`config.mk`:
```
export PLATFORM = ihp-sg13g2
export DESIGN_NAME = rf_bypass_sb_flat
export DESIGN_NICKNAME = d
export VERILOG_FILES = /design/src/rtl/rf_bypass_sb_if.sv /design/src/rtl/rf_bypass_sb.sv /design/src/flat_wrapper.sv
export SDC_FILE = /design/constraint.sdc
export NUM_CORES = 1
export LEC_CHECK = 0
export BUFFER_PORTS_ARGS = -buffer_cell sg13g2_buf_1
export CELL_PAD_IN_SITES_DETAIL_PLACEMENT = 0
export CELL_PAD_IN_SITES_GLOBAL_PLACEMENT = 2
export CORE_MARGIN = 35
export CORE_UTILIZATION = 41
export DETAILED_ROUTE_END_ITERATION = 16
export PLACE_DENSITY_LB_ADDON = 0.1
export SLEW_MARGIN = 15
export SYNTH_ARGS = -nofsm -noshare
export SYNTH_HDL_FRONTEND = slang
export SYNTH_SLANG_ARGS = --single-unit
```
`constraint.sdc`:
```
create_clock -name clk -period 3.4 [get_ports clk]
set_input_delay 0.51 -clock clk [delete_from_list [all_inputs] [get_ports clk]]
set_output_delay 0.51 -clock clk [all_outputs]
set_load 0.01 [all_outputs]
```
`src/rtl/rf_bypass_sb_if.sv`:
```
// rtl/rf_bypass_sb_if.sv - decode read, writeback write and issue ports of rf_bypass_sb
interface rf_bypass_sb_if #(
    parameter int DATA_W = 16,
    parameter int SEL_W  = 3
);
    logic [SEL_W-1:0]  read1RegSel;
    logic [SEL_W-1:0]  read2RegSel;
    logic [DATA_W-1:0] read1Data;
    logic [DATA_W-1:0] read2Data;
    logic              read1Busy;
    logic              read2Busy;
    logic [SEL_W-1:0]  writeRegSel;
    logic [DATA_W-1:0] writeData;
    logic              writeEn;
    logic              issueEn;
    logic [SEL_W-1:0]  issueRegSel;
    logic              err;

    modport master (
        output read1RegSel, read2RegSel, writeRegSel, writeData, writeEn,
               issueEn, issueRegSel,
        input  read1Data, read2Data, read1Busy, read2Busy, err
    );

    modport slave (
        input  read1RegSel, read2RegSel, writeRegSel, writeData, writeEn,
               issueEn, issueRegSel,
        output read1Data, read2Data, read1Busy, read2Busy, err
    );
endinterface

```
`src/rtl/rf_bypass_sb.sv`:
```
// rtl/rf_bypass_sb.sv - register file with pending-write scoreboard; RF_BYPASS_EN adds same-cycle write-to-read bypass
module rf_bypass_sb #(
    parameter int DATA_W = 16,
    parameter int NREG   = 8,
    parameter int SEL_W  = 3,
    parameter int CNT_W  = 2
) (
    input  logic              clk,
    input  logic              rst,
    rf_bypass_sb_if.slave     bus
);
    localparam logic [CNT_W-1:0] CNT_MAX = '1;
    localparam logic [CNT_W-1:0] CNT_ONE = CNT_W'(1);

    logic [DATA_W-1:0] regs [NREG];
    logic [CNT_W-1:0]  cnt  [NREG];
    logic              err_q;
    logic              err_set;
    logic [NREG-1:0]   issue_hit;
    logic [NREG-1:0]   wr_hit;

    // Issue and writeback to the same register cancel, so only the unpaired
    // side of each register can over- or underflow its counter.
    always_comb begin
        err_set   = 1'b0;
        issue_hit = '0;
        wr_hit    = '0;
        for (int r = 0; r < NREG; r++) begin
            issue_hit[r] = bus.issueEn && (bus.issueRegSel == SEL_W'(r));
            wr_hit[r]    = bus.writeEn && (bus.writeRegSel == SEL_W'(r));
            if (issue_hit[r] && !wr_hit[r] && (cnt[r] == CNT_MAX))
                err_set = 1'b1;
            if (wr_hit[r] && !issue_hit[r] && (cnt[r] == '0))
                err_set = 1'b1;
        end
    end

    always_ff @(posedge clk or posedge rst) begin
        if (rst) begin
            for (int r = 0; r < NREG; r++) begin
                regs[r] <= '0;
                cnt[r]  <= '0;
            end
            err_q <= 1'b0;
        end else begin
            if (bus.writeEn)
                regs[bus.writeRegSel] <= bus.writeData;
            for (int r = 0; r < NREG; r++) begin
                if (issue_hit[r] && !wr_hit[r] && (cnt[r] != CNT_MAX))
                    cnt[r] <= cnt[r] + CNT_ONE;
                else if (wr_hit[r] && !issue_hit[r] && (cnt[r] != '0))
                    cnt[r] <= cnt[r] - CNT_ONE;
            end
            if (err_set)
                err_q <= 1'b1;
        end
    end

    always_comb begin
        bus.read1Data = regs[bus.read1RegSel];
        bus.read2Data = regs[bus.read2RegSel];
        bus.read1Busy = (cnt[bus.read1RegSel] != '0);
        bus.read2Busy = (cnt[bus.read2RegSel] != '0);
`ifdef RF_BYPASS_EN
        // The last outstanding producer retiring this cycle frees the register now.
        if (wr_hit[bus.read1RegSel]) begin
            bus.read1Data = bus.writeData;
            if ((cnt[bus.read1RegSel] == CNT_ONE) && !issue_hit[bus.read1RegSel])
                bus.read1Busy = 1'b0;
        end
        if (wr_hit[bus.read2RegSel]) begin
            bus.read2Data = bus.writeData;
            if ((cnt[bus.read2RegSel] == CNT_ONE) && !issue_hit[bus.read2RegSel])
                bus.read2Busy = 1'b0;
        end
`endif
        bus.err = err_q;
    end
endmodule

```
`src/flat_wrapper.sv`:
```
// flat-port wrapper written by rule: the top's interface ports become plain ports
module rf_bypass_sb_flat 
#(
    parameter int DATA_W = 16,
    parameter int NREG   = 8,
    parameter int SEL_W  = 3,
    parameter int CNT_W  = 2
)
  (clk, rst, bus_read1RegSel, bus_read2RegSel, bus_writeRegSel, bus_writeData, bus_writeEn, bus_issueEn, bus_issueRegSel, bus_read1Data, bus_read2Data, bus_read1Busy, bus_read2Busy, bus_err);
  rf_bypass_sb_if #(.DATA_W(DATA_W), .SEL_W(SEL_W)) bus_i ();
  input  logic clk;
  input  logic rst;
  input wire logic [$bits(bus_i.read1RegSel)-1:0] bus_read1RegSel;
  input wire logic [$bits(bus_i.read2RegSel)-1:0] bus_read2RegSel;
  input wire logic [$bits(bus_i.writeRegSel)-1:0] bus_writeRegSel;
  input wire logic [$bits(bus_i.writeData)-1:0] bus_writeData;
  input wire logic [$bits(bus_i.writeEn)-1:0] bus_writeEn;
  input wire logic [$bits(bus_i.issueEn)-1:0] bus_issueEn;
  input wire logic [$bits(bus_i.issueRegSel)-1:0] bus_issueRegSel;
  output wire logic [$bits(bus_i.read1Data)-1:0] bus_read1Data;
  output wire logic [$bits(bus_i.read2Data)-1:0] bus_read2Data;
  output wire logic [$bits(bus_i.read1Busy)-1:0] bus_read1Busy;
  output wire logic [$bits(bus_i.read2Busy)-1:0] bus_read2Busy;
  output wire logic [$bits(bus_i.err)-1:0] bus_err;
  assign bus_i.read1RegSel = bus_read1RegSel;
  assign bus_i.read2RegSel = bus_read2RegSel;
  assign bus_i.writeRegSel = bus_writeRegSel;
  assign bus_i.writeData = bus_writeData;
  assign bus_i.writeEn = bus_writeEn;
  assign bus_i.issueEn = bus_issueEn;
  assign bus_i.issueRegSel = bus_issueRegSel;
  assign bus_read1Data = bus_i.read1Data;
  assign bus_read2Data = bus_i.read2Data;
  assign bus_read1Busy = bus_i.read1Busy;
  assign bus_read2Busy = bus_i.read2Busy;
  assign bus_err = bus_i.err;
  rf_bypass_sb #(.DATA_W(DATA_W), .NREG(NREG), .SEL_W(SEL_W), .CNT_W(CNT_W)) u_core (.clk(clk), .rst(rst), .bus(bus_i));
endmodule
```
---- Word level (Yosys, flattened, before mapping) ----
Cells that the tools add are included.
storage, ports and cells
  output and inout bits ................... 35
  bits in registers ....................... 145
  word-level logic and storage cells ...... 226
  input port bits ......................... 32
operators by class
  mux-type cells .......................... 47
  $add $sub $neg .......................... 16
  $lt $le $gt $ge ......................... 4
  eq/ne operators ......................... 30
  bitwise operators ....................... 3
  reductions and logical operators ........ 109
operators with widths
  operator                                             count
  bitwise mux 128 bit                                  1
  binary-select mux 16 bit (select 3 bit)              2
  2-to-1 mux 16 bit                                    5
  logical AND 1 bit                                    65
  demux 16 bit (select 3 bit)                          1
  2-to-1 mux 2 bit                                     20
  nonzero test 2 bit                                   18
  == test 3 bit (second input constant)                8
  adder 2 x 1 -> 2 bit (second input constant)         8
  == test 2 bit (second input constant)                8
  logical NOT 1 bit                                    16
  logical NOT 2 bit                                    8
  2-to-1 mux 1 bit                                     16
  != test 2 bit (second input constant)                8
  subtractor 2 x 1 -> 2 bit (second input constant)    8
  binary-select mux 2 bit (select 3 bit)               2
  == test 3 x 2 -> 1 bit (second input constant)       4
  >= comparator 4 bit (second input constant)          3
  NOT 3 -> 4 bit                                       3
  == test 3 x 1 -> 1 bit (second input constant)       2
  logical NOT 3 bit                                    2
  < comparator 4 x 1 -> 1 bit (second input constant)  1

---- Longest topological paths before layout ----
Gate-level depths: netlist of the first run.
  word-level depth ........................ 21
  depth in mapped cells ................... 9
  mapped depth without buffers ............ 6

---- Least setup slack after synthesis of the first run ----
OpenSTA, ideal clock, no wires.
  kind .................................... input to output
  from .................................... input port bus_read1RegSel[0]
  to ...................................... output port bus_read1Data[0]
  arrival time ............................ 1.278 ns
  data required time ...................... 2.890 ns
  cell stages on the path ................. 4
  path buffers ............................ 2
  setup slack ............................. 1.612 ns
  cell sequence ........................... buf_2 -> buf_2 -> mux4_1 -> mux2_1
on the way
  cells in the longest elaborated chain, start to end .. 4
RTL lines
  item                                                   line                text
  start: declaration                                     flat_wrapper.sv:13  input wire logic [$bits(bus_i.read1RegSel)-1:0] bus_read1RegSel;
  NOT 3 -> 4 bit (implied by the code)                   rf_bypass_sb.sv:60  bus.read1Data = regs[bus.read1RegSel];
  binary-select mux 16 bit (select 3 bit)                rf_bypass_sb.sv:60
  2-to-1 mux 16 bit (implied by the code) (2 in series)  rf_bypass_sb.sv:60
  end: declaration                                       flat_wrapper.sv:20  output wire logic [$bits(bus_i.read1Data)-1:0] bus_read1Data;
No other way between the ends. The select of a mux whose other input is x is not followed.

---- Final worst setup path of the first run ----
  from .................................... input port bus_read1RegSel[0]
  to ...................................... output port bus_read1Data[7]
Same word-level chain as after synthesis.

==> flow_metrics.py, run 1 <==
metrics = {
    "floorplan": {
        "dieArea_um2": 66000,
        "io_pins": 67,
        "die_w_um": 257,
        "core_um2": 33900,
        "initial_utilization_pct": 42.3,
        "die_y_um": 257,
        "rows": 48,
        "tapCellCount": 0,
    },
    "global_routing": {
        "grt_use_total_pct": 6.07,
        "antenna_found_initial": 0,
        "grt_max_degree": 17,
        "grt_pass1_vias": 5483,
        "grt_overflow": 0,
        "grt_pass1_wl_mm": 44.3,
    },
    "drt": {
        "viasPerCell": 7.19,
        "wl_per_cell_um": 42.6,
        "ant_nets": 0,
        "drtIter0Drc": 233,
        "first_pass_iters": 4,
        "drcViolationCount": 0,
        "routed_wl_mm": 30.0,
        "vias": 5067,
    },
    "clocking": {
        "cts_tree": "done",
        "cts_resized": 0,
        "cts_buffers": 49,
        "clock_sinks": 145,
        "clk_pin_slew_ps": 20,
        "root_buffer": "buf_8",
        "clock_latency_ps": 370,
        "cts_setup_buffers": 0,
        "clockBufferDepth": 3,
        "hold_buffers": 0,
        "htreeDepth": 5,
    },
    "final_layout": {
        "utilization_pct": 48.2,
        "fillCellCount": 1858,
        "area_growth_pct": 13.9,
        "multiInputGateArea_um2": 6570,
        "regArea_um2": 7100,
        "final_nets": 724,
        "drive_above_1_share_pct": 8.23,
        "antenna_cells": 0,
    },
    "power": {
        "leakagePower_nw": 1220,
        "power.density_nw_per_um2": 352,
        "vdd.ir_drop.worst_uv": 4450,
    },
    "sta": {
        "drv_fanout": 1,
        "fin_skew_ps": 3.64,
        "max_freq_ghz": 0.445,
        "maxSlewHeadroom_pct": 70.5,
        "fin_crit_sh_pct": 66.0,
        "fin_setup_tns_ps": 0,
        "tightest_slew_ps": 739,
        "rsz0062_at_grt": "no",
        "min_period_ps": 2240,
        "slew_viol_final": 0,
        "finalHoldViolCount": 0,
        "setup_viol": 0,
    },
    "worst_setup_path": {
        "crit_path_end_kind": "primary output",
        "path_cells": "buf_1 > buf_1 > mux4_1 > mux2_1 > buf_1",
        "timing.critical_path.fanout_max": 8,
        "arrival_ps": 1730,
        "max_stage_delay_ps": 410,
        "path_class": "in -> out",
        "crit_required_ps": 2890,
        "worst_path_most_repeated_cell": "buf_1",
        "crit_path_start_kind": "primary input",
        "cp_slowest_cell": "buf_1",
    },
    "synthesis": {
        "synth_ff_type": "dfrbpq_1",
        "synth_nets": 602,
        "syn-mean-instance-area_um2": 25.1,
        "ys_ff_latch": 145,
        "synthesis.instances": 570,
        "yosys.area.top_type_share_pct": 49.6,
        "synthTopCellsByArea": "dfrbpq_1 50%, mux2_1 20%, mux4_1 18%",
        "yosys_warnings": 1,
        "syn_area_um2": 14300,
        "synthMostInstantiatedCell": "mux2_1",
        "ys_types": 24,
        "yosys.area.top_type": "dfrbpq_1",
        "synth_commonest_cells": "161 x mux2_1, 145 x dfrbpq_1, 68 x mux4_1",
        "ys_seq_area_share_pct": 49.6,
    },
    "place": {
        "place.gp.congestion": 0.505,
        "place_hpwl_mm": 22.4,
        "io_buffers": 66,
    },
    "run_status": {
        "status": "finished, violations left",
        "failed_checks": "max-fanout violations",
    },
    "hold_path": {
        "hp-class": "reg -> reg",
    },
    "flow_run": {
        "cap_violations": 0,
    },
}
[layout make-up]
cell class / count / share of cell area, %
inverters: 16 / 0.533
clock buffers: 49 / 9.21
flip-flops and latches: 145 / 43.5
clock inverters: 15 / 0.500
multi-input cells: 348 / 40.3
repair buffers: 132 / 5.98
[worst paths after layout]
kind                       slack [ps]  depth (start not counted)                        from                      endpoint
max in group asynchronous        1980                          6                         rst    u_core.cnt[14]$_DFFE_PP0P_
min in group asynchronous         620                          3                         rst  u_core.regs[112]$_DFFE_PP0P_
min reg2reg                       320                          2  u_core.cnt[14]$_DFFE_PP0P_    u_core.cnt[14]$_DFFE_PP0P_
min                               320                          2  u_core.cnt[14]$_DFFE_PP0P_    u_core.cnt[14]$_DFFE_PP0P_
max                              1160                          5          bus_read1RegSel[0]              bus_read1Data[7]
max reg2reg                      2460                          4   u_core.cnt[8]$_DFFE_PP0P_    u_core.bus.err$_DFFE_PP0P_
[flip-flops by register name, summed over array words and instances (netlist names)]
signal	flops
u_core.regs	128
u_core.cnt	16
u_core.bus.err	1
[critical path: cells and delay by family]
kind / cells / cell delay [ps]
buf+inv: 3 / 780
mux: 2 / 450
[cell families (layout without fill, tap and decap cells)]
group | after synthesis | after routing | share of synthesized area, %
buffers and inverters | 77 | 212 | 4.56
DFF | 145 | 145 | 49.6
AOI/OAI and AO/OA | 42 | 42 | 2.75
and+or+nand+nor | 77 | 77 | 4.66
muxes | 229 | 229 | 38.5
[placed cells by master (no fill, tap or decap), types with 4 or more instances in the layout]
| cell | count |
|---|---|
| mux2_1 | 161 |
| nor2b_1 | 7 |
| a21oi_1 | 16 |
| dfrbpq_1 | 145 |
| a22oi_1 | 4 |
| nor3_1 | 5 |
| nor2_1 | 17 |
| o21ai_1 | 21 |
| and2_1 | 7 |
| nand2_1 | 13 |
| nand3_1 | 12 |
| buf_8 | 33 |
| buf_2 | 6 |
| inv_1 | 31 |
| nand4_1 | 4 |
| mux4_1 | 68 |
| buf_1 | 125 |
| buf_16 | 16 |
| or2_1 | 5 |
[stage by stage]
stage                     total power [W]  hold slack, ps  std cells  setup WS [ps]  instance area (µm²)
after floorplan                   0.00353             280        570            209                14300
after global placement            0.00374             293        641           1130                14700
after detailed placement          0.00376             314        641           1130                14700
after CTS                         0.00579             323        705           1130                16300
after global routing              0.00597             339        705           1070                16300
final                             0.00575             323        705           1160                16300
[metal layers]
metal	global-route usage (%)	routed length, µm	vias up
Metal4	0	288	0
Metal5	0	0	-
Metal3	10.2	13900	50
Metal2	14.4	15800	2442
Metal1	-	-	2575
[report_power, final]
group          switching (W)  internal, W
Sequential          0.000200      0.00277
Clock               0.000614      0.00141
Combinational       0.000297     0.000464
No activity file was read; power rests on OpenSTA's default activity.
==> inputs of run 2 (changes only) <==
- CORE_UTILIZATION: 41 -> 45
- clock period: 3.4 -> 2.4 ns (I/O delays scaled with it)
==> flow_metrics.py, run 2 (synthesized netlist as in run 1, its figures left out) <==
metrics = {
    "run_status": {
        "status": "finished, violations left",
        "failed_checks": "max-fanout violations",
    },
    "sta": {
        "fin_crit_sh_pct": 77.9,
        "setup_viol": 0,
        "fin_setup_tns_ps": 0,
        "rsz0062_at_grt": "no",
        "fin_skew_ps": 3.08,
        "finalHoldViolCount": 0,
        "drv_fanout": 1,
        "tightest_slew_ps": 481,
        "min_period_ps": 1870,
        "maxSlewHeadroom_pct": 80.8,
        "max_freq_ghz": 0.535,
        "slew_viol_final": 0,
    },
    "drt": {
        "ant_nets": 0,
        "wl_metal4_um": 227,
        "dr_wl_metal3_mm": 13.2,
        "routed_wl_mm": 29.0,
        "viasPerCell": 7.04,
        "vias": 5013,
        "first_pass_iters": 4,
        "wl_metal2_mm": 15.6,
        "drcViolationCount": 0,
        "wl_per_cell_um": 40.8,
        "drtIter0Drc": 240,
    },
    "worst_setup_path": {
        "path_buf_inv": 3,
        "crit_path_start_kind": "primary input",
        "path_class": "in -> out",
        "crit_required_ps": 2040,
        "crit_path_end_kind": "primary output",
        "cp_slowest_cell": "buf_1",
        "worst_path_most_repeated_cell": "buf_1",
        "max_stage_delay_ps": 390,
        "timing.critical_path.fanout_max": 8,
        "path_cells": "buf_1 > buf_1 > mux4_1 > mux2_1 > buf_1",
        "arrival_ps": 1510,
        "path_delay_family": "buffers and inverters",
    },
    "floorplan": {
        "rows": 46,
        "tapCellCount": 0,
        "io_pins": 67,
        "initial_utilization_pct": 46.3,
        "core_um2": 31000,
        "dieArea_um2": 61700,
        "die_w_um": 248,
        "die_y_um": 248,
    },
    "clocking": {
        "cts_setup_buffers": 0,
        "cts_resized": 0,
        "clockBufferDepth": 3,
        "clock_sinks": 145,
        "hold_buffers": 0,
        "cts_buffers": 49,
        "root_buffer": "buf_8",
        "htreeDepth": 5,
        "clock_latency_ps": 370,
        "cts_tree": "done",
        "clk_pin_slew_ps": 20,
    },
    "final_layout": {
        "largest_register_ffs": 128,
        "fillCellCount": 1642,
        "layout_common_cells": "161 x mux2_1, 145 x dfrbpq_1, 126 x buf_1, 68 x mux4_1, 34 x buf_8",
        "final_nets": 731,
        "antenna_cells": 0,
        "multiInputGateArea_um2": 6570,
        "regArea_um2": 7100,
        "finalNonFillerCells": 712,
        "layout_commonest_cell": "mux2_1",
        "largest-register": "u_core.regs",
        "drive_above_1_share_pct": 9.13,
        "area_growth_pct": 14.5,
    },
    "global_routing": {
        "grt_pass1_vias": 5529,
        "grt_max_degree": 17,
        "grt_use_total_pct": 6.25,
        "grt_pass1_wl_mm": 43.3,
        "grt_overflow": 0,
        "antenna_found_initial": 0,
    },
    "power": {
        "leakagePower_nw": 1030,
        "power.density_nw_per_um2": 497,
        "vdd.ir_drop.worst_uv": 5090,
    },
    "place": {
        "place_inst": 648,
        "io_buffers": 66,
        "place_hpwl_mm": 22.0,
        "place.gp.congestion": 0.488,
    },
    "flow_run": {
        "cap_violations": 0,
    },
    "hold_path": {
        "hp-class": "in -> async",
    },
}
## run 2: changes by cell type in the layout (fill, tap and decap cells not counted)
cell	before	now
inv_2	0	1
buf_8	33	34
buf_2	6	10
buf_4	1	2
buf_1	125	126
inv_1	31	30
## run 2: area by class of cell
type	count	area share, %
timing repair buffer	139	6.45
sequential	145	43.3
inverter	16	0.542
multi-input combinational	348	40.1
clock buffer	49	9.17
clock inverter	15	0.498
## run 2: final timing paths
kind                       depth (start not counted)                           to  slack, ps                      start
max                                                5             bus_read1Data[7]        530         bus_read1RegSel[0]
max reg2reg                                        4   u_core.bus.err$_DFFE_PP0P_       1480  u_core.cnt[1]$_DFFE_PP0P_
max in group asynchronous                          5    u_core.cnt[4]$_DFFE_PP0P_       1420                        rst
min reg2reg                                        2    u_core.cnt[1]$_DFFE_PP0P_        320  u_core.cnt[0]$_DFFE_PP0P_
min in group clk                                   2  u_core.regs[20]$_DFFE_PP0P_        280           bus_writeData[4]
min                                                2  u_core.regs[46]$_DFFE_PP0P_        270                        rst
## run 2: report_power, final
group / internal, W / switching [W]
sequential: 0.00392 / 0.000283
clock: 0.00199 / 0.000873
combinational: 0.000660 / 0.000422
total: 0.00658 / 0.00158
## run 2: through the flow
stage / power, W / worst slack, ps / hold WS [ps] / cell area (µm²) / util [%]
after floorplan: 0.00498 / 570 / 280 / 14300 / -
after global placement: 0.00529 / 533 / 296 / 14800 / 47.9
after detailed placement: 0.00532 / 535 / 318 / 14800 / 47.9
after CTS: 0.00820 / 509 / 247 / 16400 / 53.0
after global routing: 0.00845 / 442 / 261 / 16400 / 53.0
final: 0.00816 / 530 / 267 / 16400 / 53.0
## run 2: layer usage
metal / up-vias / global-route usage (%) / share of wire, %
Metal3: 35 / 10.3 / 46
Metal2: 2392 / 15.0 / 54
Metal4: 0 / 0.138 / 0.78
Metal5: - / 0 / 0
Metal1: 2586 / - / -
==> inputs of run 3 (changes only) <==
- ABC_AREA: default -> 1
- CORE_UTILIZATION: 45 -> 35
- clock period: 2.4 -> 1.5 ns (I/O delays scaled with it)
==> flow_metrics.py, run 3 <==
metrics = {
    "run_status": {
        "status": "finished, violations left",
        "failed_checks": "max-fanout violations",
    },
    "power": {
        "power.density_nw_per_um2": 724,
        "finalPower_w": 0.0133,
        "leakagePower_nw": 1610,
        "vdd.ir_drop.worst_uv": 21200,
    },
    "floorplan": {
        "die_w_um": 280,
        "dieArea_um2": 78200,
        "tapCellCount": 0,
        "initial_utilization_pct": 36.0,
        "rows": 54,
        "die_y_um": 280,
        "io_pins": 67,
        "core_um2": 42700,
    },
    "final_layout": {
        "drive_above_1_share_pct": 12.6,
        "largest-register": "u_core.regs",
        "final_nets": 1359,
        "layout_commonest_cell": "a21oi_1",
        "fillCellCount": 2740,
        "utilization_pct": 43.1,
        "layout_common_cells": "179 x a21oi_1, 177 x buf_1, 167 x nand2_1, 165 x o21ai_1, 145 x dfrbpq_1",
        "largest_register_ffs": 128,
        "antenna_cells": 0,
        "area_growth_pct": 19.7,
    },
    "worst_setup_path": {
        "regToRegEndpoint": "u_core.bus.err$_DFFE_PP0P_",
        "crit_required_ps": 1270,
        "path_class": "in -> out",
        "crit_path_start_kind": "primary input",
        "arrival_ps": 1170,
        "reg2reg_from": "u_core.cnt[10]$_DFFE_PP0P_",
        "crit_path_end_kind": "primary output",
        "cp-endpoint": "bus_read1Data[12]",
        "timing.critical_path.fanout_max": 8,
        "path_delay_family": "buffers and inverters",
        "max_stage_delay_ps": 160,
        "cp_slowest_cell": "buf_4",
        "path_cells": "buf_1 > buf_4 > buf_8 > buf_1 > nand2_1 > o21ai_1 > a22oi_1 > a22oi_1 > buf_1",
        "r2r_cells": 7,
        "worst_path_most_repeated_cell": "buf_1",
        "cp_num_cells": 9,
        "reg2reg_slack_ps": 700,
        "path_buf_inv": 5,
        "cp-startpoint": "bus_read1RegSel[2]",
    },
    "sta": {
        "finalHoldViolCount": 0,
        "rsz0062_at_grt": "no",
        "fin_setup_tns_ps": 0,
        "min_period_ps": 1390,
        "fin_crit_sh_pct": 92.9,
        "tightest_slew_ps": 351,
        "drv_fanout": 1,
        "fin_skew_ps": 2.87,
        "setup_viol": 0,
        "max_freq_ghz": 0.718,
        "maxSlewHeadroom_pct": 86.0,
        "slew_viol_final": 0,
    },
    "clocking": {
        "clock_sinks": 145,
        "clockBufferDepth": 3,
        "cts_buffers": 49,
        "cts_tree": "done",
        "clock_latency_ps": 370,
        "clk_pin_slew_ps": 30,
        "cts_setup_buffers": 0,
        "root_buffer": "buf_8",
        "htreeDepth": 5,
    },
    "flow_run": {
        "cap_violations": 0,
    },
    "synthesis": {
        "ys_seq_area_share_pct": 46.2,
        "yosys.area.top_type": "dfrbpq_1",
        "synth_ff_type": "dfrbpq_1",
        "synth_commonest_cells": "179 x a21oi_1, 168 x nand2_1, 165 x o21ai_1",
        "synthesis.instances": 1115,
        "yosys.area.top_type_share_pct": 46.2,
        "synthMostInstantiatedCell": "a21oi_1",
        "synth_nets": 1147,
        "syn_area_um2": 15400,
        "synthTopCellsByArea": "dfrbpq_1 46%, a21oi_1 11%, o21ai_1 9.7%",
        "ys_types": 23,
        "ys_ff_latch": 145,
        "yosys_warnings": 1,
        "syn-mean-instance-area_um2": 13.8,
    },
    "drt": {
        "first_pass_iters": 5,
        "drtIter0Drc": 363,
        "vias": 8237,
        "viasPerCell": 6.15,
        "wl_per_cell_um": 30.2,
        "drcViolationCount": 0,
        "routed_wl_mm": 40.5,
        "ant_nets": 0,
    },
    "global_routing": {
        "grt_pass1_wl_mm": 60.5,
        "grt_use_total_pct": 6.85,
        "grt_pass1_vias": 8444,
        "grt_max_degree": 17,
        "grt_overflow": 0,
        "antenna_found_initial": 0,
    },
    "hold_path": {
        "min_from": "bus_writeData[6]",
        "hp-class": "in -> reg",
    },
    "place": {
        "place_hpwl_mm": 31.5,
        "io_buffers": 66,
        "place.gp.congestion": 0.484,
    },
}
-- run 3: area by class of cell --
cell class	instances	area, µm²	area share (%)
inverter	121	693	3.77
multi-input combinational	768	6780	36.8
timing repair buffer	242	2240	12.2
sequential	145	7100	38.6
clock buffer	49	1500	8.17
clock inverter	15	81.6	0.444
-- run 3: tightest hold or removal path, stage by stage --
cell and delay [ps]:
buf_1 60, nand2_1 40, o21ai_1 40
-- run 3: per-stage QoR --
stage / cell area (µm²) / setup slack, ps / hold WS, ps / cells
finish: 18400 / 106 / 30.0 / 1340
global route: 18400 / 4.93 / 4.20 / 1340
CTS: 18400 / 1.96 / 4.93 / 1340
detailed placement: 16800 / 38.5 / 281 / 1275
global placement: 16800 / 44.2 / 278 / 1275
floorplan: 15400 / 435 / 267 / 1115
-- run 3: what timing repair did --
action | CTS | global route
resized for setup | 0 | 10
hold endpoints to repair | 1 | 0
hold buffers | 1 | 0
setup endpoints to repair | 0 | 14
-- run 3: routing by layer --
layer	share of wire, %	global-route usage (%)	wire [µm]	up-vias
Metal1	-	-	-	4262
Metal2	52	16.1	21000	3867
Metal3	47	11.7	18800	108
Metal4	1.5	0	611	0
Metal5	0	0	0	-
-- run 3: logic make-up (layout without fill, tap and decap cells) --
kind of cell / Yosys count / after routing / synth area share [%]
XOR/XNOR: 8 / 8 / 0.755
flip-flops: 145 / 145 / 46.2
AO/OA/AOI/OAI: 420 / 420 / 25.7
buffers and inverters: 202 / 427 / 9.85
AND/OR/NAND/NOR: 340 / 340 / 17.5
-- run 3: worst min path at each step --
stage               cells after the start                            to
floorplan                               2  u_core.regs[110]$_DFFE_PP0P_
global placement                        2   u_core.regs[57]$_DFFE_PP0P_
detailed placement                      2   u_core.regs[57]$_DFFE_PP0P_
CTS                                     3   u_core.regs[70]$_DFFE_PP0P_
global route                            3   u_core.regs[70]$_DFFE_PP0P_
finish                                  3   u_core.regs[70]$_DFFE_PP0P_
-- run 3: power by group --
part           total, W  internal, W  switching [W]
Clock           0.00465      0.00319        0.00146
Combinational   0.00197     0.000776        0.00119
Sequential      0.00671      0.00630       0.000411
